`src/rtl/sm2201_camac_read_sequencer.sv`:
```
// CAMAC dataway read sequencer for the sm2201 ISA-CAMAC board: one N/A/F read
// cycle per start pulse, with the captured word served to ISA as two bytes.
module sm2201_camac_read_sequencer #(
    parameter int SETTLE_CYCLES  = 2,
    parameter int STROBE_CYCLES  = 4,
    parameter int TIMEOUT_CYCLES = 64
) (
    input  logic        isa_clk,
    input  logic        isa_reset,
    input  logic        start,
    input  logic [11:0] cmd_addr,
    input  logic        byte_sel,
    input  logic        rd_strobe,
    output logic [7:0]  rd_data,
    output logic        busy,
    output logic        data_valid,
    output logic        cycle_err,
    output logic        isa_chrdy,
    output logic [11:0] cb_addr,
    output logic        cb_cx1,
    input  logic        cb_prr,
    input  logic        cb_zk4,
    input  logic [15:0] cb_data_in
);
    localparam int CW = $clog2(TIMEOUT_CYCLES);
    localparam logic [CW-1:0] SETTLE_LAST  = CW'(SETTLE_CYCLES - 1);
    localparam logic [CW-1:0] STROBE_LAST  = CW'(STROBE_CYCLES - 1);
    localparam logic [CW-1:0] TIMEOUT_LAST = CW'(TIMEOUT_CYCLES - 1);

    localparam logic [1:0] S_IDLE    = 2'd0;
    localparam logic [1:0] S_SETUP   = 2'd1;
    localparam logic [1:0] S_STROBE  = 2'd2;
    localparam logic [1:0] S_RELEASE = 2'd3;

    logic [1:0]    state_q, state_d;
    logic [CW-1:0] cnt_q, cnt_d;
    logic [11:0]   addr_q, addr_d;
    logic [15:0]   data_q, data_d;
    logic          valid_q, valid_d;
    logic          err_q, err_d;
    logic          chrdy_q, chrdy_d;

    always_comb begin
        state_d = state_q;
        cnt_d   = cnt_q;
        addr_d  = addr_q;
        data_d  = data_q;
        valid_d = valid_q;
        err_d   = err_q;
        chrdy_d = chrdy_q;
        case (state_q)
            S_IDLE: begin
                // A high-byte read completes the word; the accept below still wins.
                if (rd_strobe && byte_sel) valid_d = 1'b0;
                if (start && cb_zk4) begin
                    addr_d  = cmd_addr;
                    valid_d = 1'b0;
                    err_d   = 1'b0;
                    cnt_d   = '0;
                    state_d = S_SETUP;
                end
            end
            S_SETUP: begin
                if (!cb_zk4) begin
                    err_d   = 1'b1;
                    state_d = S_RELEASE;
                end else if (cnt_q == SETTLE_LAST) begin
                    cnt_d   = '0;
                    state_d = S_STROBE;
                end else begin
                    cnt_d = cnt_q + CW'(1);
                end
            end
            S_STROBE: begin
                if (!cb_zk4) begin
                    err_d   = 1'b1;
                    state_d = S_RELEASE;
                end else if (cnt_q >= STROBE_LAST && !cb_prr) begin
                    data_d  = cb_data_in;
                    valid_d = 1'b1;
                    state_d = S_RELEASE;
                end else if (cnt_q == TIMEOUT_LAST) begin
                    err_d   = 1'b1;
                    state_d = S_RELEASE;
                end else begin
                    cnt_d = cnt_q + CW'(1);
                end
            end
            default: state_d = S_IDLE;
        endcase
        // ISA wait state: held from a mid-cycle read until the edge back into IDLE.
        if (state_q == S_RELEASE) chrdy_d = 1'b1;
        else if (state_q != S_IDLE && rd_strobe) chrdy_d = 1'b0;
    end

    always_ff @(posedge isa_clk) begin
        if (isa_reset) begin
            state_q <= S_IDLE;
            cnt_q   <= '0;
            addr_q  <= '0;
            data_q  <= '0;
            valid_q <= 1'b0;
            err_q   <= 1'b0;
            chrdy_q <= 1'b1;
        end else begin
            state_q <= state_d;
            cnt_q   <= cnt_d;
            addr_q  <= addr_d;
            data_q  <= data_d;
            valid_q <= valid_d;
            err_q   <= err_d;
            chrdy_q <= chrdy_d;
        end
    end

    assign busy       = (state_q != S_IDLE);
    assign cb_cx1     = (state_q != S_STROBE);
    assign cb_addr    = addr_q;
    assign data_valid = valid_q;
    assign cycle_err  = err_q;
    assign isa_chrdy  = chrdy_q;
    assign rd_data    = byte_sel ? data_q[15:8] : data_q[7:0];
endmodule

```
`config.mk`:
```
export PLATFORM = ihp-sg13g2
export DESIGN_NAME = sm2201_camac_read_sequencer
export DESIGN_NICKNAME = d
export VERILOG_FILES = /design/src/rtl/sm2201_camac_read_sequencer.sv
export SDC_FILE = /design/constraint.sdc
export NUM_CORES = 1
export LEC_CHECK = 0
export BUFFER_PORTS_ARGS = -buffer_cell sg13g2_buf_2
export CAP_MARGIN = 25
export CORE_ASPECT_RATIO = 0.8
export CORE_MARGIN = 25
export CORE_UTILIZATION = 50
export DETAILED_ROUTE_END_ITERATION = 8
export PLACE_DENSITY = 0.8
export SETUP_SLACK_MARGIN = 0.5
export SLEW_MARGIN = 20
export SYNTH_ARGS = -nofsm -noshare
export SYNTH_HDL_FRONTEND = slang
export SYNTH_SLANG_ARGS = --single-unit
```
`constraint.sdc`:
```
create_clock -name isa_clk -period 1.7 [get_ports isa_clk]
set_input_delay 0.085 -clock isa_clk [delete_from_list [all_inputs] [get_ports isa_clk]]
set_output_delay 0.085 -clock isa_clk [all_outputs]
set_load 0.02 [all_outputs]
```
[Yosys cells after proc, flatten, opt, wreduce, memory -nomap -nowiden]
Index checks and enable logic that the tools add are counted.
Word-level totals
  bits in read-only memories: 0
  output and inout bits: 25
  bits of input ports: 35
  bits in latches: 0
  memories: 0
  register bits: 39
  word-level logic and storage cells: 69
  RAM bits: 0
Operators by class
  muxes and demuxes: 26
  div/mod/pow operators: 0
  magnitude comparators: 1
  eq/ne operators: 18
  $mul: 0
  bitwise gates (word level): 0
  shift-type cells: 0
  add/sub/neg operators: 1
  reduce and logical (&&, ||, !) cells: 16
Operators with widths (count)
  $mux W6: 6
  $pmux W6 S3: 1
  $ne A2 B2 Y1 const B: 8
  $mux W2: 6
  $ne A3 B3 Y1 const B: 4
  $mux W1: 9
  $mux W8: 1
  $add A6 B1 Y6 const B: 1
  $eq A6 B1 Y1 const B: 1
  $eq A6 B6 Y1 const B: 1
  $ge A6 B2 Y1 const B: 1
  $pmux W2 S3: 1
  $reduce_and A3 Y1: 2
  $reduce_and A6 Y1: 1
  $reduce_and A5 Y1: 1
  $eq A2 B2 Y1 const B: 2
  $logic_and A1 B1 Y1: 4
  $ne A4 B4 Y1 const B: 1
  $reduce_and A4 Y1: 1
  $reduce_bool A2 Y1: 2
  $pmux W1 S3: 1
  $reduce_bool A3 Y1: 1
  $eq A2 B1 Y1 const B: 1
  $logic_not A2 Y1: 1
  4 further kinds: 4

[Depth between registers and ports, before layout]
Gate-level depths: netlist of run 1.
  depth in word-level cells: 5
  gate-level depth with buffers: 7
  mapped depth without buffers: 6

[Least setup slack after synthesis of run 1]
OpenSTA, ideal clock, no wires.
  kind: register to register
  start point: reg cnt_q[5]
  end point: reg cnt_q[4]
  clock period less this slack: 1097 ps
  library setup time: 118 ps
  required time: 1582 ps
  stages on the path, launching flop included: 7
  arrival time: 979 ps
  setup slack: 603 ps
  path buffers: 1
  path through: dfrbpq_1 -> nor4_2 -> nand2_1 -> a221oi_1 -> buf_4 -> nand3_1 -> mux2_1
Between the ends
  cells in the longest elaborated chain, start to end: 4
  elaborated cells between the ends (all ways): 10
  classes of those cells: 1 x order compare; 4 x eq/ne; 3 x mux; 2 x reduce/logical
Ends and longest elaborated chain
  start, declared: line 36  | logic [CW-1:0] cnt_q, cnt_d;
  start signal, assigned: line 107  | cnt_q <= cnt_d;
  $ge A6 B2 Y1 / $eq A6 B1 Y1 (equally long branches): line 78, 67
  $logic_and A1 B1 Y1 / $mux W6 (equally long branches): line 78, 67
  $ne A2 B2 Y1 (no line) / $mux W6 (equally long branches)
  $reduce_and A6 Y1 (no line) / $pmux W6 S3 (equally long branches)
Parallel ways exist; a longest one is shown, timed or not. The select of a mux whose other input is x is not followed.
A chain may end at the register's enable or synchronous reset.

[Worst setup path in the final report of run 1]
  start point: reg cnt_q[3]
  end point: reg cnt_q[5]
Between the ends
  cells in the longest elaborated chain, start to end: 5
  elaborated cells between the ends (all ways): 14
  classes of those cells: 1 x add/sub; 1 x order compare; 4 x eq/ne; 6 x mux; 2 x reduce/logical
Ends and longest elaborated chain
  $add A6 B1 Y6: line 71, 86
  $mux W6: line 82  | end else if (cnt_q == TIMEOUT_LAST) begin
  $mux W6: line 78  | end else if (cnt_q >= STROBE_LAST && !cb_prr) begin
  $mux W6: line 75  | if (!cb_zk4) begin
  $pmux W6 S3: line 51  | case (state_q)
Parallel ways exist; a longest one is shown, timed or not. The select of a mux whose other input is x is not followed.

==> impl_metrics.ini, run 1 <==
[synth]
ys_types = 24
ys_top_cells_by_count = nand2_1 (67), a21oi_1 (41), dfrbpq_1 (39)
synth_ff_type = dfrbpq_1
netlist_instances = 234
synth-seq-area-share_pct = 51.8
ys_seq_elements = 39
ys_warn_count = 1
avgSynthCellArea_sq_um = 15.7
synth.area.top_cells = dfrbpq_1 (52%), nand2_1 (13%), a21oi_1 (10%)
synth_top_area_share_pct = 51.8
synth_top_area_cell = dfrbpq_1
synth_area_sq_um = 3690
synthMostInstantiatedCell = nand2_1

[cts]
clock_latency_ns = 0.23
clockBufferDepth = 2
clk_pin_slew_ns = 0.04
cts_tree = done
cts_buffers = 9
cts_root_buf = buf_4
cts_max_level = 3
postCtsHoldBufs = 0
clock-sinks = 39

[worst_setup_path]
crit_path_cell_trace = nor4_2 -> nand2_1 -> a221oi_1 -> buf_2 -> buf_1 -> nand4_1 -> nand2b_1
critPathSlowestCell = dfrbpq_2
critPathRequiredTime_ns = 1.81
arrival_ns = 1.27
cp-start-kind = register
end_kind = register
crit_family = simple AND/OR/NAND/NOR gates
cpPeakStageDelay_ns = 0.20
path_buf_inv = 2
critical_path_class = register to register
crit_fanout = 8

[final_layout]
num-nets-final = 394
diodes = 0
stdcell_count = 358
syn_to_final_growth_pct = 29.2
drive_gt1_share_pct = 25.4

[global_route]
grt_pass1_wl_mm = 12.0
grt_pass1_vias = 1942
antenna_found_initial = 0
grt-ovfl-total = 0
grtUsageTotal_pct = 5.93
grt_max_degree = 9

[power]
combPwrFrac_pct = 9.6
power_frac_clock_pct = 21.4
switching_share_pct = 17.2
seqPwrFrac_pct = 69.0
power.switching_mw = 0.320
p_leak_nw = 153
irDropWorstVdd_mv = 2.98
p_per_area_nw_per_um2 = 392
internal-power_mw = 1.54

[floorplan]
die_w_um = 146
fp.dieH_um = 127
ios = 60
core_region_area_sq_um = 6860
num_rows = 19
initial_core_util_pct = 53.7
n_tap_cell = 0
design.die.area_sq_um = 18500

[timing]
fin_crit_sh_pct = 68.2
max_slew_margin_pct = 87.1
rsz0062_at_grt = true
setup_viol = 0
hold_viol_final = 0
timing.fmax_mhz = 863
period_minus_slack_ns = 1.16
fin_worst_skew_ns = 0.00326
worst_slew_pin_slew_ns = 0.324
fin_tns_setup_ns = 0
drv_fanout = 0
drv_slew = 0

[routing]
wire_per_inst_um = 22.0
vias = 1873
wl_metal2_mm = 4.03
viasPerCell = 5.23
route.detailed.drc = 0
drt_iter0_markers = 98
antenna_left = 0
finalWirelength_mm = 7.88
wl_metal3_mm = 3.75
first_pass_iters = 4
route.metal4.wl_um = 108

[place]
placed_cells = 332
place_congestion = 0.521
dp_hpwl_mm = 6.21
io_buffers = 59

[outcome]
outcome = finished clean

[flow_run]
max_cap_violations = 0

[min_path]
min_path_type = input port to register
metrics by stage:
stage | cell area [sq um] | worst slack, ns | util (%) | total power, mW | hold WS, ns
6_report | 4760 | 0.541 | 69.4 | 1.87 | 0.0249
4_1_cts | 4660 | 0.498 | 67.9 | 1.87 | 0.0129
3_3_place_gp | 4450 | 0.365 | 64.9 | 1.46 | 0.256
2_1_floorplan | 3960 | 0.603 | - | 1.40 | 0.191
5_1_grt | 4760 | 0.460 | 69.4 | 1.93 | 0.00482
3_5_place_dp | 4450 | 0.367 | 64.9 | 1.47 | 0.260
cell type report:
class / instances / area [sq um]
Inverter: 7 / 43.5
Sequential cell: 39 / 1920
Fill cell: 354 / 2100
Clock buffer: 9 / 131
Timing Repair Buffer: 91 / 793
Clock inverter: 1 / 5.44
Tie cell: 39 / 283
Multi-Input combinational cell: 172 / 1580
power by group through the flow:
| stage | Combinational (mW) | Sequential [mW] | Clock, mW |
|---|---|---|---|
| 2_1_floorplan | 0.0934 | 1.31 | 0 |
| 3_3_place_gp | 0.166 | 1.30 | 0 |
| 3_5_place_dp | 0.168 | 1.30 | 0 |
| 4_1_cts | 0.172 | 1.28 | 0.410 |
| 5_1_grt | 0.201 | 1.29 | 0.442 |
| 6_report | 0.179 | 1.29 | 0.399 |
state kept, by name, summed over array words and instances, names as in the netlist:
name / cells
cycle_err: 1
data_valid: 1
data_q: 16
cb_addr: 12
state_q: 2
isa_chrdy: 1
cnt_q: 6
layout by cell type, fill, tap and decap left out, drive strengths merged:
cell,netlist,routed
a21oi,41,41
nand2b,8,8
and3,2,2
or3,1,1
nand3,4,4
a21o,1,1
a221oi,4,4
nand2,67,67
and2,4,4
buf,15,100
dfrbpq,39,39
nor3,3,3
mux2,9,9
tiehi,1,39
nor2b,7,7
inv,7,8
nor2,8,8
nand4,4,4
nor4,1,1
o21ai,8,8
worst paths after layout:
kind	slack [ns]	cells after the start	end	start
setup / recovery	0.54	7	cnt_q[5]$_SDFFE_PP0P_	cnt_q[3]$_SDFFE_PP0P_
hold / removal	0.02	3	data_q[6]$_SDFFE_PP0P_	cb_data_in[6]
setup reg to reg	0.54	7	cnt_q[5]$_SDFFE_PP0P_	cnt_q[3]$_SDFFE_PP0P_
hold reg to reg	0.29	2	data_valid$_SDFFE_PP0P_	data_valid$_SDFFE_PP0P_
cells by family after synthesis:
kind of cell	count (synthesis)	share of synthesized area, %
compound gates	54	14.0
flops	39	51.8
buf+inv	22	5.51
simple gates	109	24.0
other cells	1	0.197
mux	9	4.43
worst min-delay path: stages:
cell	delay [ns]
buf_2	0.06
nand2_1	0.03
a21oi_1	0.05
metal layers:
| layer | up-vias | GRT usage (%) | share of wire, % |
|---|---|---|---|
| Metal2 | 820 | 14.0 | 51 |
| Metal5 | - | 0 | 0 |
| Metal3 | 25 | 10.2 | 48 |
| Metal4 | 0 | 0 | 1.4 |
| Metal1 | 1028 | - | - |
repair_timing:
item	4_1_cts	5_1_grt
endpoints found under the setup margin	26	32
setup buffers	7	9
pin swaps	2	9
gates resized for setup	4	16
(Power assumes the default switching activity.)
==> run 2: changes to the inputs <==
--- a/config.mk
+++ b/config.mk
@@ -9,9 +9,9 @@
 export CAP_MARGIN = 25
 export CORE_ASPECT_RATIO = 0.8
 export CORE_MARGIN = 25
-export CORE_UTILIZATION = 50
+export CORE_UTILIZATION = 48
 export DETAILED_ROUTE_END_ITERATION = 8
-export PLACE_DENSITY = 0.8
+export PLACE_DENSITY = 0.81
 export SETUP_SLACK_MARGIN = 0.5
 export SLEW_MARGIN = 20
 export SYNTH_ARGS = -nofsm -noshare
==> constraint.sdc (replaced) <==
create_clock -name isa_clk -period 1.04 [get_ports isa_clk]
set_input_delay 0.052 -clock isa_clk [delete_from_list [all_inputs] [get_ports isa_clk]]
set_output_delay 0.052 -clock isa_clk [all_outputs]
set_load 0.02 [all_outputs]
==> run 2 against run 1 <==
Net effect: the run now ends with negative setup slack unresolved; combinational power increased to 3.2 times the previous value; global-route usage increased by 1.4 points; setup slack got worse by 0.69 ns; clock-buffer cell count increased by 6.
==> impl_metrics.ini, run 2 (synthesis results as in run 1) <==
[outcome]
outcome = complete, but fails checks
failed_checks = negative setup slack

[floorplan]
die_w_um = 148
ios = 60
core_region_area_sq_um = 7370
n_tap_cell = 0
num_rows = 20
initial_core_util_pct = 50.0
fp.dieH_um = 128
design.die.area_sq_um = 19000

[timing]
timing.fmax_mhz = 838
setup_slack_ns = -0.153
drv_slew = 0
setup_viol = 27
hold_viol_final = 0
worst_slew_pin_slew_ns = 0.271
rsz0062_at_grt = true
fin_crit_sh_pct = 115
fin_tns_setup_ns = -2.53
period_minus_slack_ns = 1.19
drv_fanout = 0
max_slew_margin_pct = 89.2
fin_worst_skew_ns = 0.00693
whs_ns = 0.0587

[final_layout]
num-nets-final = 460
diodes = 0
largest_reg_flops = 16
syn_to_final_growth_pct = 76.7
drive_gt1_share_pct = 47.4
final_cell_mix = buf_1 (49), buf_2 (45), tiehi (39)
layout_commonest_cell = buf_1
stdcell_count = 430
fin_area_sq_um = 6510
regMostFlops = data_q

[cts]
cts_tree = done
clk_pin_slew_ns = 0.05
clock_latency_ns = 0.23
cts_max_level = 3
clock-sinks = 39
cts_root_buf = buf_4
clockBufferDepth = 2
cts_buffers = 9

[min_path]
min_path_type = input port to register
worstHoldStart = isa_reset

[worst_setup_path]
path_common_cell = buf_1
r2r-start = state_q[1]$_SDFFE_PP0P_
end_kind = register
critical_path_class = register to register
arrival_ns = 1.31
crit_fanout = 5
path_buf_inv = 4
cp-start-kind = register
critPathRequiredTime_ns = 1.16
critPathSlowestCell = dfrbpq_2
crit_path_cell_trace = nor2b_2 -> buf_1 -> buf_1 -> buf_2 -> nand3_1 -> buf_4 -> o21ai_1 -> nor2b_1
crit_family = buffers and inverters
cp-startpoint = state_q[1]$_SDFFE_PP0P_
cpPeakStageDelay_ns = 0.21

[routing]
wl_metal2_mm = 6.82
first_pass_iters = 4
vias = 2426
drt_iter0_markers = 242
antenna_left = 0
wl_metal3_mm = 4.59
route.metal4.wl_um = 816
viasPerCell = 5.64
wire_per_inst_um = 28.5
finalWirelength_mm = 12.2
route.detailed.drc = 0

[global_route]
grt-ovfl-total = 0
grtUsageTotal_pct = 7.28
grt_max_degree = 9
antenna_found_initial = 0
grt_pass1_wl_mm = 15.2
grt_pass1_vias = 2279

[power]
seqPwrFrac_pct = 61.1
combPwrFrac_pct = 16.5
total_power_mw = 3.47
internal-power_mw = 2.79
power_frac_clock_pct = 22.5
p_leak_nw = 131
power.switching_mw = 0.683
irDropWorstVdd_mv = 5.02
switching_share_pct = 19.7
p_per_area_nw_per_um2 = 534

[flow_run]
max_cap_violations = 0

[place]
placed_area_sq_um = 4750
placed_cells = 356
io_buffers = 59
place_congestion = 0.530
dp_hpwl_mm = 6.81
-- run 2: worst paths after layout --
| path | endpoint | slack, ns | cells after the start |
|---|---|---|---|
| setup / recovery | cycle_err$_SDFFE_PP0P_ | -0.15 | 8 |
| hold / removal | isa_chrdy$_SDFFE_PP1P_ | 0.06 | 3 |
| setup reg to reg | cycle_err$_SDFFE_PP0P_ | -0.15 | 8 |
| hold reg to reg | data_q[14]$_SDFFE_PP0P_ | 0.30 | 2 |
-- run 2: layer usage --
layer   GRT usage, %  part of all wire, %
Metal2          19.6                   56
Metal3          10.7                   38
Metal4             0                  6.7
Metal5             0                0.090
-- run 2: cell type report --
| cell class | instances | area (sq um) |
|---|---|---|
| fill | 204 | 855 |
| clock buffer | 15 | 174 |
| timing repair buffer | 157 | 2150 |
| inverter | 7 | 45.4 |
| tie | 39 | 283 |
| multi-input combinational | 172 | 1890 |
| clock inverter | 1 | 5.44 |
| sequential | 39 | 1970 |
-- run 2: stage by stage --
stage          util [%]  worst slack [ns]
6_report           88.4            -0.153
2_1_floorplan         -           -0.0304
3_3_place_gp       64.5           -0.0280
3_5_place_dp       64.5           -0.0706
5_1_grt            88.4            -0.234
4_1_cts            79.0            -0.111
-- run 2: timing repair --
action | 4_1_cts | 5_1_grt
pin swaps | 4 | 45
gates resized for setup | 48 | 100
hold endpoints to repair | 25 | 6
hold buffers | 24 | 6
setup endpoints to repair | 64 | 64
setup buffers | 13 | 15
-- run 2: worst reg2reg max path, stage by stage, from the launching register on --
cell	delay, ns
dfrbpq_2	0.21
nor2b_2	0.13
buf_1	0.08
buf_1	0.07
buf_2	0.08
nand3_1	0.19
buf_4	0.16
o21ai_1	0.12
nor2b_1	0.05
-- run 2: power by group through the flow --
stage,Sequential [mW],Combinational (mW),Clock [mW]
after detailed placement,2.12,0.331,0
after CTS,2.12,0.456,0.757
after global routing,2.12,0.607,0.846
after global placement,2.12,0.325,0
final,2.12,0.572,0.781
after floorplan,2.14,0.173,0
==> run 3: changes to the inputs <==
--- a/config.mk
+++ b/config.mk
@@ -5,13 +5,16 @@
 export SDC_FILE = /design/constraint.sdc
 export NUM_CORES = 1
 export LEC_CHECK = 0
+export ABC_AREA = 1
 export BUFFER_PORTS_ARGS = -buffer_cell sg13g2_buf_2
 export CAP_MARGIN = 25
+export CELL_PAD_IN_SITES_DETAIL_PLACEMENT = 1
+export CELL_PAD_IN_SITES_GLOBAL_PLACEMENT = 2
 export CORE_ASPECT_RATIO = 0.8
 export CORE_MARGIN = 25
-export CORE_UTILIZATION = 48
+export CORE_UTILIZATION = 30
 export DETAILED_ROUTE_END_ITERATION = 8
-export PLACE_DENSITY = 0.81
+export PLACE_DENSITY = 0.79
 export SETUP_SLACK_MARGIN = 0.5
 export SLEW_MARGIN = 20
 export SYNTH_ARGS = -nofsm -noshare
==> run 3 against run 2 <==
Net effect: the flow still finishes with violations (negative setup slack); first-iteration DRC count shrank 72%; non-clock buffer count is 23 higher; combinational power rose to 2.9 times the previous value; clock power is 2.9% lower; global-route usage decreased by 1.9 points; worst hold slack lost 0.029 ns; critical path type unchanged; largest cell class unchanged; largest power group unchanged.
==> impl_metrics.ini, run 3 <==
[cts]
cts_max_level = 3
cts_root_buf = buf_4
cts_tree = done
cts_buffers = 9
clockBufferDepth = 2
clk_pin_slew_ns = 0.05
clock_latency_ns = 0.23
clock-sinks = 39

[place]
dp_hpwl_mm = 7.05
io_buffers = 59
place_congestion = 0.509
placed_cells = 369
placed_area_sq_um = 4890

[synth]
synthMostInstantiatedCell = dfrbpq_1
ys_seq_elements = 39
synth_top_area_share_pct = 50.1
ys_warn_count = 1
synth-seq-area-share_pct = 50.1
netlist_instances = 246
avgSynthCellArea_sq_um = 15.5
ys_top_cells_by_count = dfrbpq_1 (39), nand2_1 (38), nor2_1 (27)
synth.area.top_cells = dfrbpq_1 (50%), nand2_1 (7.2%), nor2_2 (6.3%)
synth_ff_type = dfrbpq_1
synth_area_sq_um = 3810
ys_types = 21
synth_top_area_cell = dfrbpq_1

[routing]
route.detailed.drc = 0
vias = 2216
route.metal4.wl_um = 24
antenna_left = 0
first_pass_iters = 4
wl_metal3_mm = 3.93
finalWirelength_mm = 10.9
drt_iter0_markers = 67
wl_metal2_mm = 6.99
wire_per_inst_um = 23.3
viasPerCell = 4.71

[floorplan]
num_rows = 26
n_tap_cell = 0
fp.dieH_um = 151
design.die.area_sq_um = 26600
ios = 60
die_w_um = 176
initial_core_util_pct = 31.0
core_region_area_sq_um = 12300

[global_route]
grtUsageTotal_pct = 5.37
grt_pass1_vias = 2425
antenna_found_initial = 0
grt-ovfl-total = 0
grt_pass1_wl_mm = 15.8
grt_max_degree = 9

[outcome]
outcome = complete, but fails checks
failed_checks = negative setup slack

[final_layout]
layout_commonest_cell = buf_1
largest_reg_flops = 16
fin_area_sq_um = 6910
num-nets-final = 501
syn_to_final_growth_pct = 81.2
nFillCells = 825
final_cell_mix = buf_1 (70), buf_2 (46), nor2_2 (43)
stdcell_count = 470
drive_gt1_share_pct = 47.0
diodes = 0
regMostFlops = data_q
fin_util_pct = 56.1

[timing]
fin_worst_skew_ns = 0.00955
timing.fmax_mhz = 939
whs_ns = 0.0295
drv_fanout = 0
drv_slew = 0
setup_viol = 9
setup_slack_ns = -0.0245
max_slew_margin_pct = 90.4
period_minus_slack_ns = 1.06
rsz0062_at_grt = true
hold_viol_final = 0
worst_slew_pin_slew_ns = 0.240
fin_crit_sh_pct = 102

[worst_setup_path]
critPathRequiredTime_ns = 1.15
crit_path_cell_trace = nor2_2 -> nand3_1 -> buf_1 -> buf_1 -> buf_2 -> nand2_2 -> nand3_1 -> nand3_1 -> nand2_1 -> nor2b_1
end_kind = register
cp-start-kind = register
critical_path_class = register to register
crit_fanout = 3
critPathSlowestCell = dfrbpq_2
arrival_ns = 1.17
path_common_cell = nand3_1
cpPeakStageDelay_ns = 0.20

[power]
switching_share_pct = 26.2
p_per_area_nw_per_um2 = 689
seqPwrFrac_pct = 49.0
irDropWorstVdd_mv = 16.8
total_power_mw = 4.76
power.switching_mw = 1.25
internal-power_mw = 3.51
p_leak_nw = 351
combPwrFrac_pct = 35.0
power_frac_clock_pct = 15.9

[min_path]
min_path_type = input port to register

[flow_run]
max_cap_violations = 0
[run 3: cell count changes after synthesis, moves of 5 or more]
cell | previous run | this run
nor2b_1 | 7 | 1
inv_1 | 6 | 25
nand2b_1 | 8 | 0
a21oi_1 | 41 | 26
nor2_1 | 8 | 27
nand3_1 | 4 | 9
nor2_2 | 0 | 22
o21ai_1 | 8 | 14
nand2_1 | 67 | 38
nor3_2 | 0 | 10
[run 3: cell families (layout without fill, tap and decap cells)]
group | count (synthesis) | count (layout) | synth area share, %
xor gates and xnor gates | 1 | 1 | 0.381
muxes | 8 | 8 | 3.81
DFF | 39 | 39 | 50.1
AOI/OAI and AO/OA | 43 | 43 | 10.6
and+or+nand+nor | 117 | 117 | 28.0
other | 1 | 39 | 0.190
buffers and inverters | 37 | 223 | 6.99
[run 3: repair_timing]
item,in CTS,in global routing
resized for setup,99,40
endpoints found under the setup margin,64,64
setup buffers,39,19
pin swaps,28,24
hold buffers,27,1
hold endpoints to repair,27,3
[run 3: power groups by stage]
stage | sequential [mW] | clock (mW) | combinational (mW)
finish | 2.34 | 0.758 | 1.67
global route | 2.34 | 0.845 | 1.79
CTS | 2.33 | 0.784 | 1.42
detailed placement | 2.31 | 0 | 0.886
global placement | 2.31 | 0 | 0.878
floorplan | 2.37 | 0 | 0.485
[run 3: worst max-delay path: cells and delay by family, from the launching register on]
kind,cells,cell delay [ns]
buffers and inverters,3,0.22
flip-flops,1,0.20
AND/OR/NAND/NOR,7,0.51
[run 3: worst paths after layout]
check | start | endpoint | slack, ns | cells past startpoint
max | cnt_q[2]$_SDFFE_PP0P_ | state_q[0]$_SDFFE_PP0P_ | -0.02 | 10
min | cb_data_in[5] | data_q[5]$_SDFFE_PP0P_ | 0.03 | 3
max reg2reg | cnt_q[2]$_SDFFE_PP0P_ | state_q[0]$_SDFFE_PP0P_ | -0.02 | 10
min reg2reg | data_q[12]$_SDFFE_PP0P_ | data_q[12]$_SDFFE_PP0P_ | 0.32 | 2
[run 3: routing by layer]
metal,global-route usage (%),part of all wire (%),vias to the layer above
Metal2,15.1,64,976
Metal5,0,0,-
Metal4,0,0.22,0
Metal3,7.41,36,12
Metal1,-,-,1228
[run 3: area by class of cell]
type                       count  area, sq um  area share [%]
clock buffer                  14          167            2.42
clock inverter                 1         5.44          0.0788
inverter                      28          198            2.86
multi-input combinational    169         1850            26.8
sequential                    39         1970            28.4
tie                           39          283            4.10
timing repair buffer         180         2440            35.4
[run 3: stage by stage]
step	setup TNS [ns]	worst slack [ns]
after floorplan	-0.326	-0.0332
after global placement	-0.410	-0.0820
after detailed placement	-0.549	-0.102
after CTS	0	0.0213
after global routing	-1.78	-0.126
final	-0.144	-0.0245
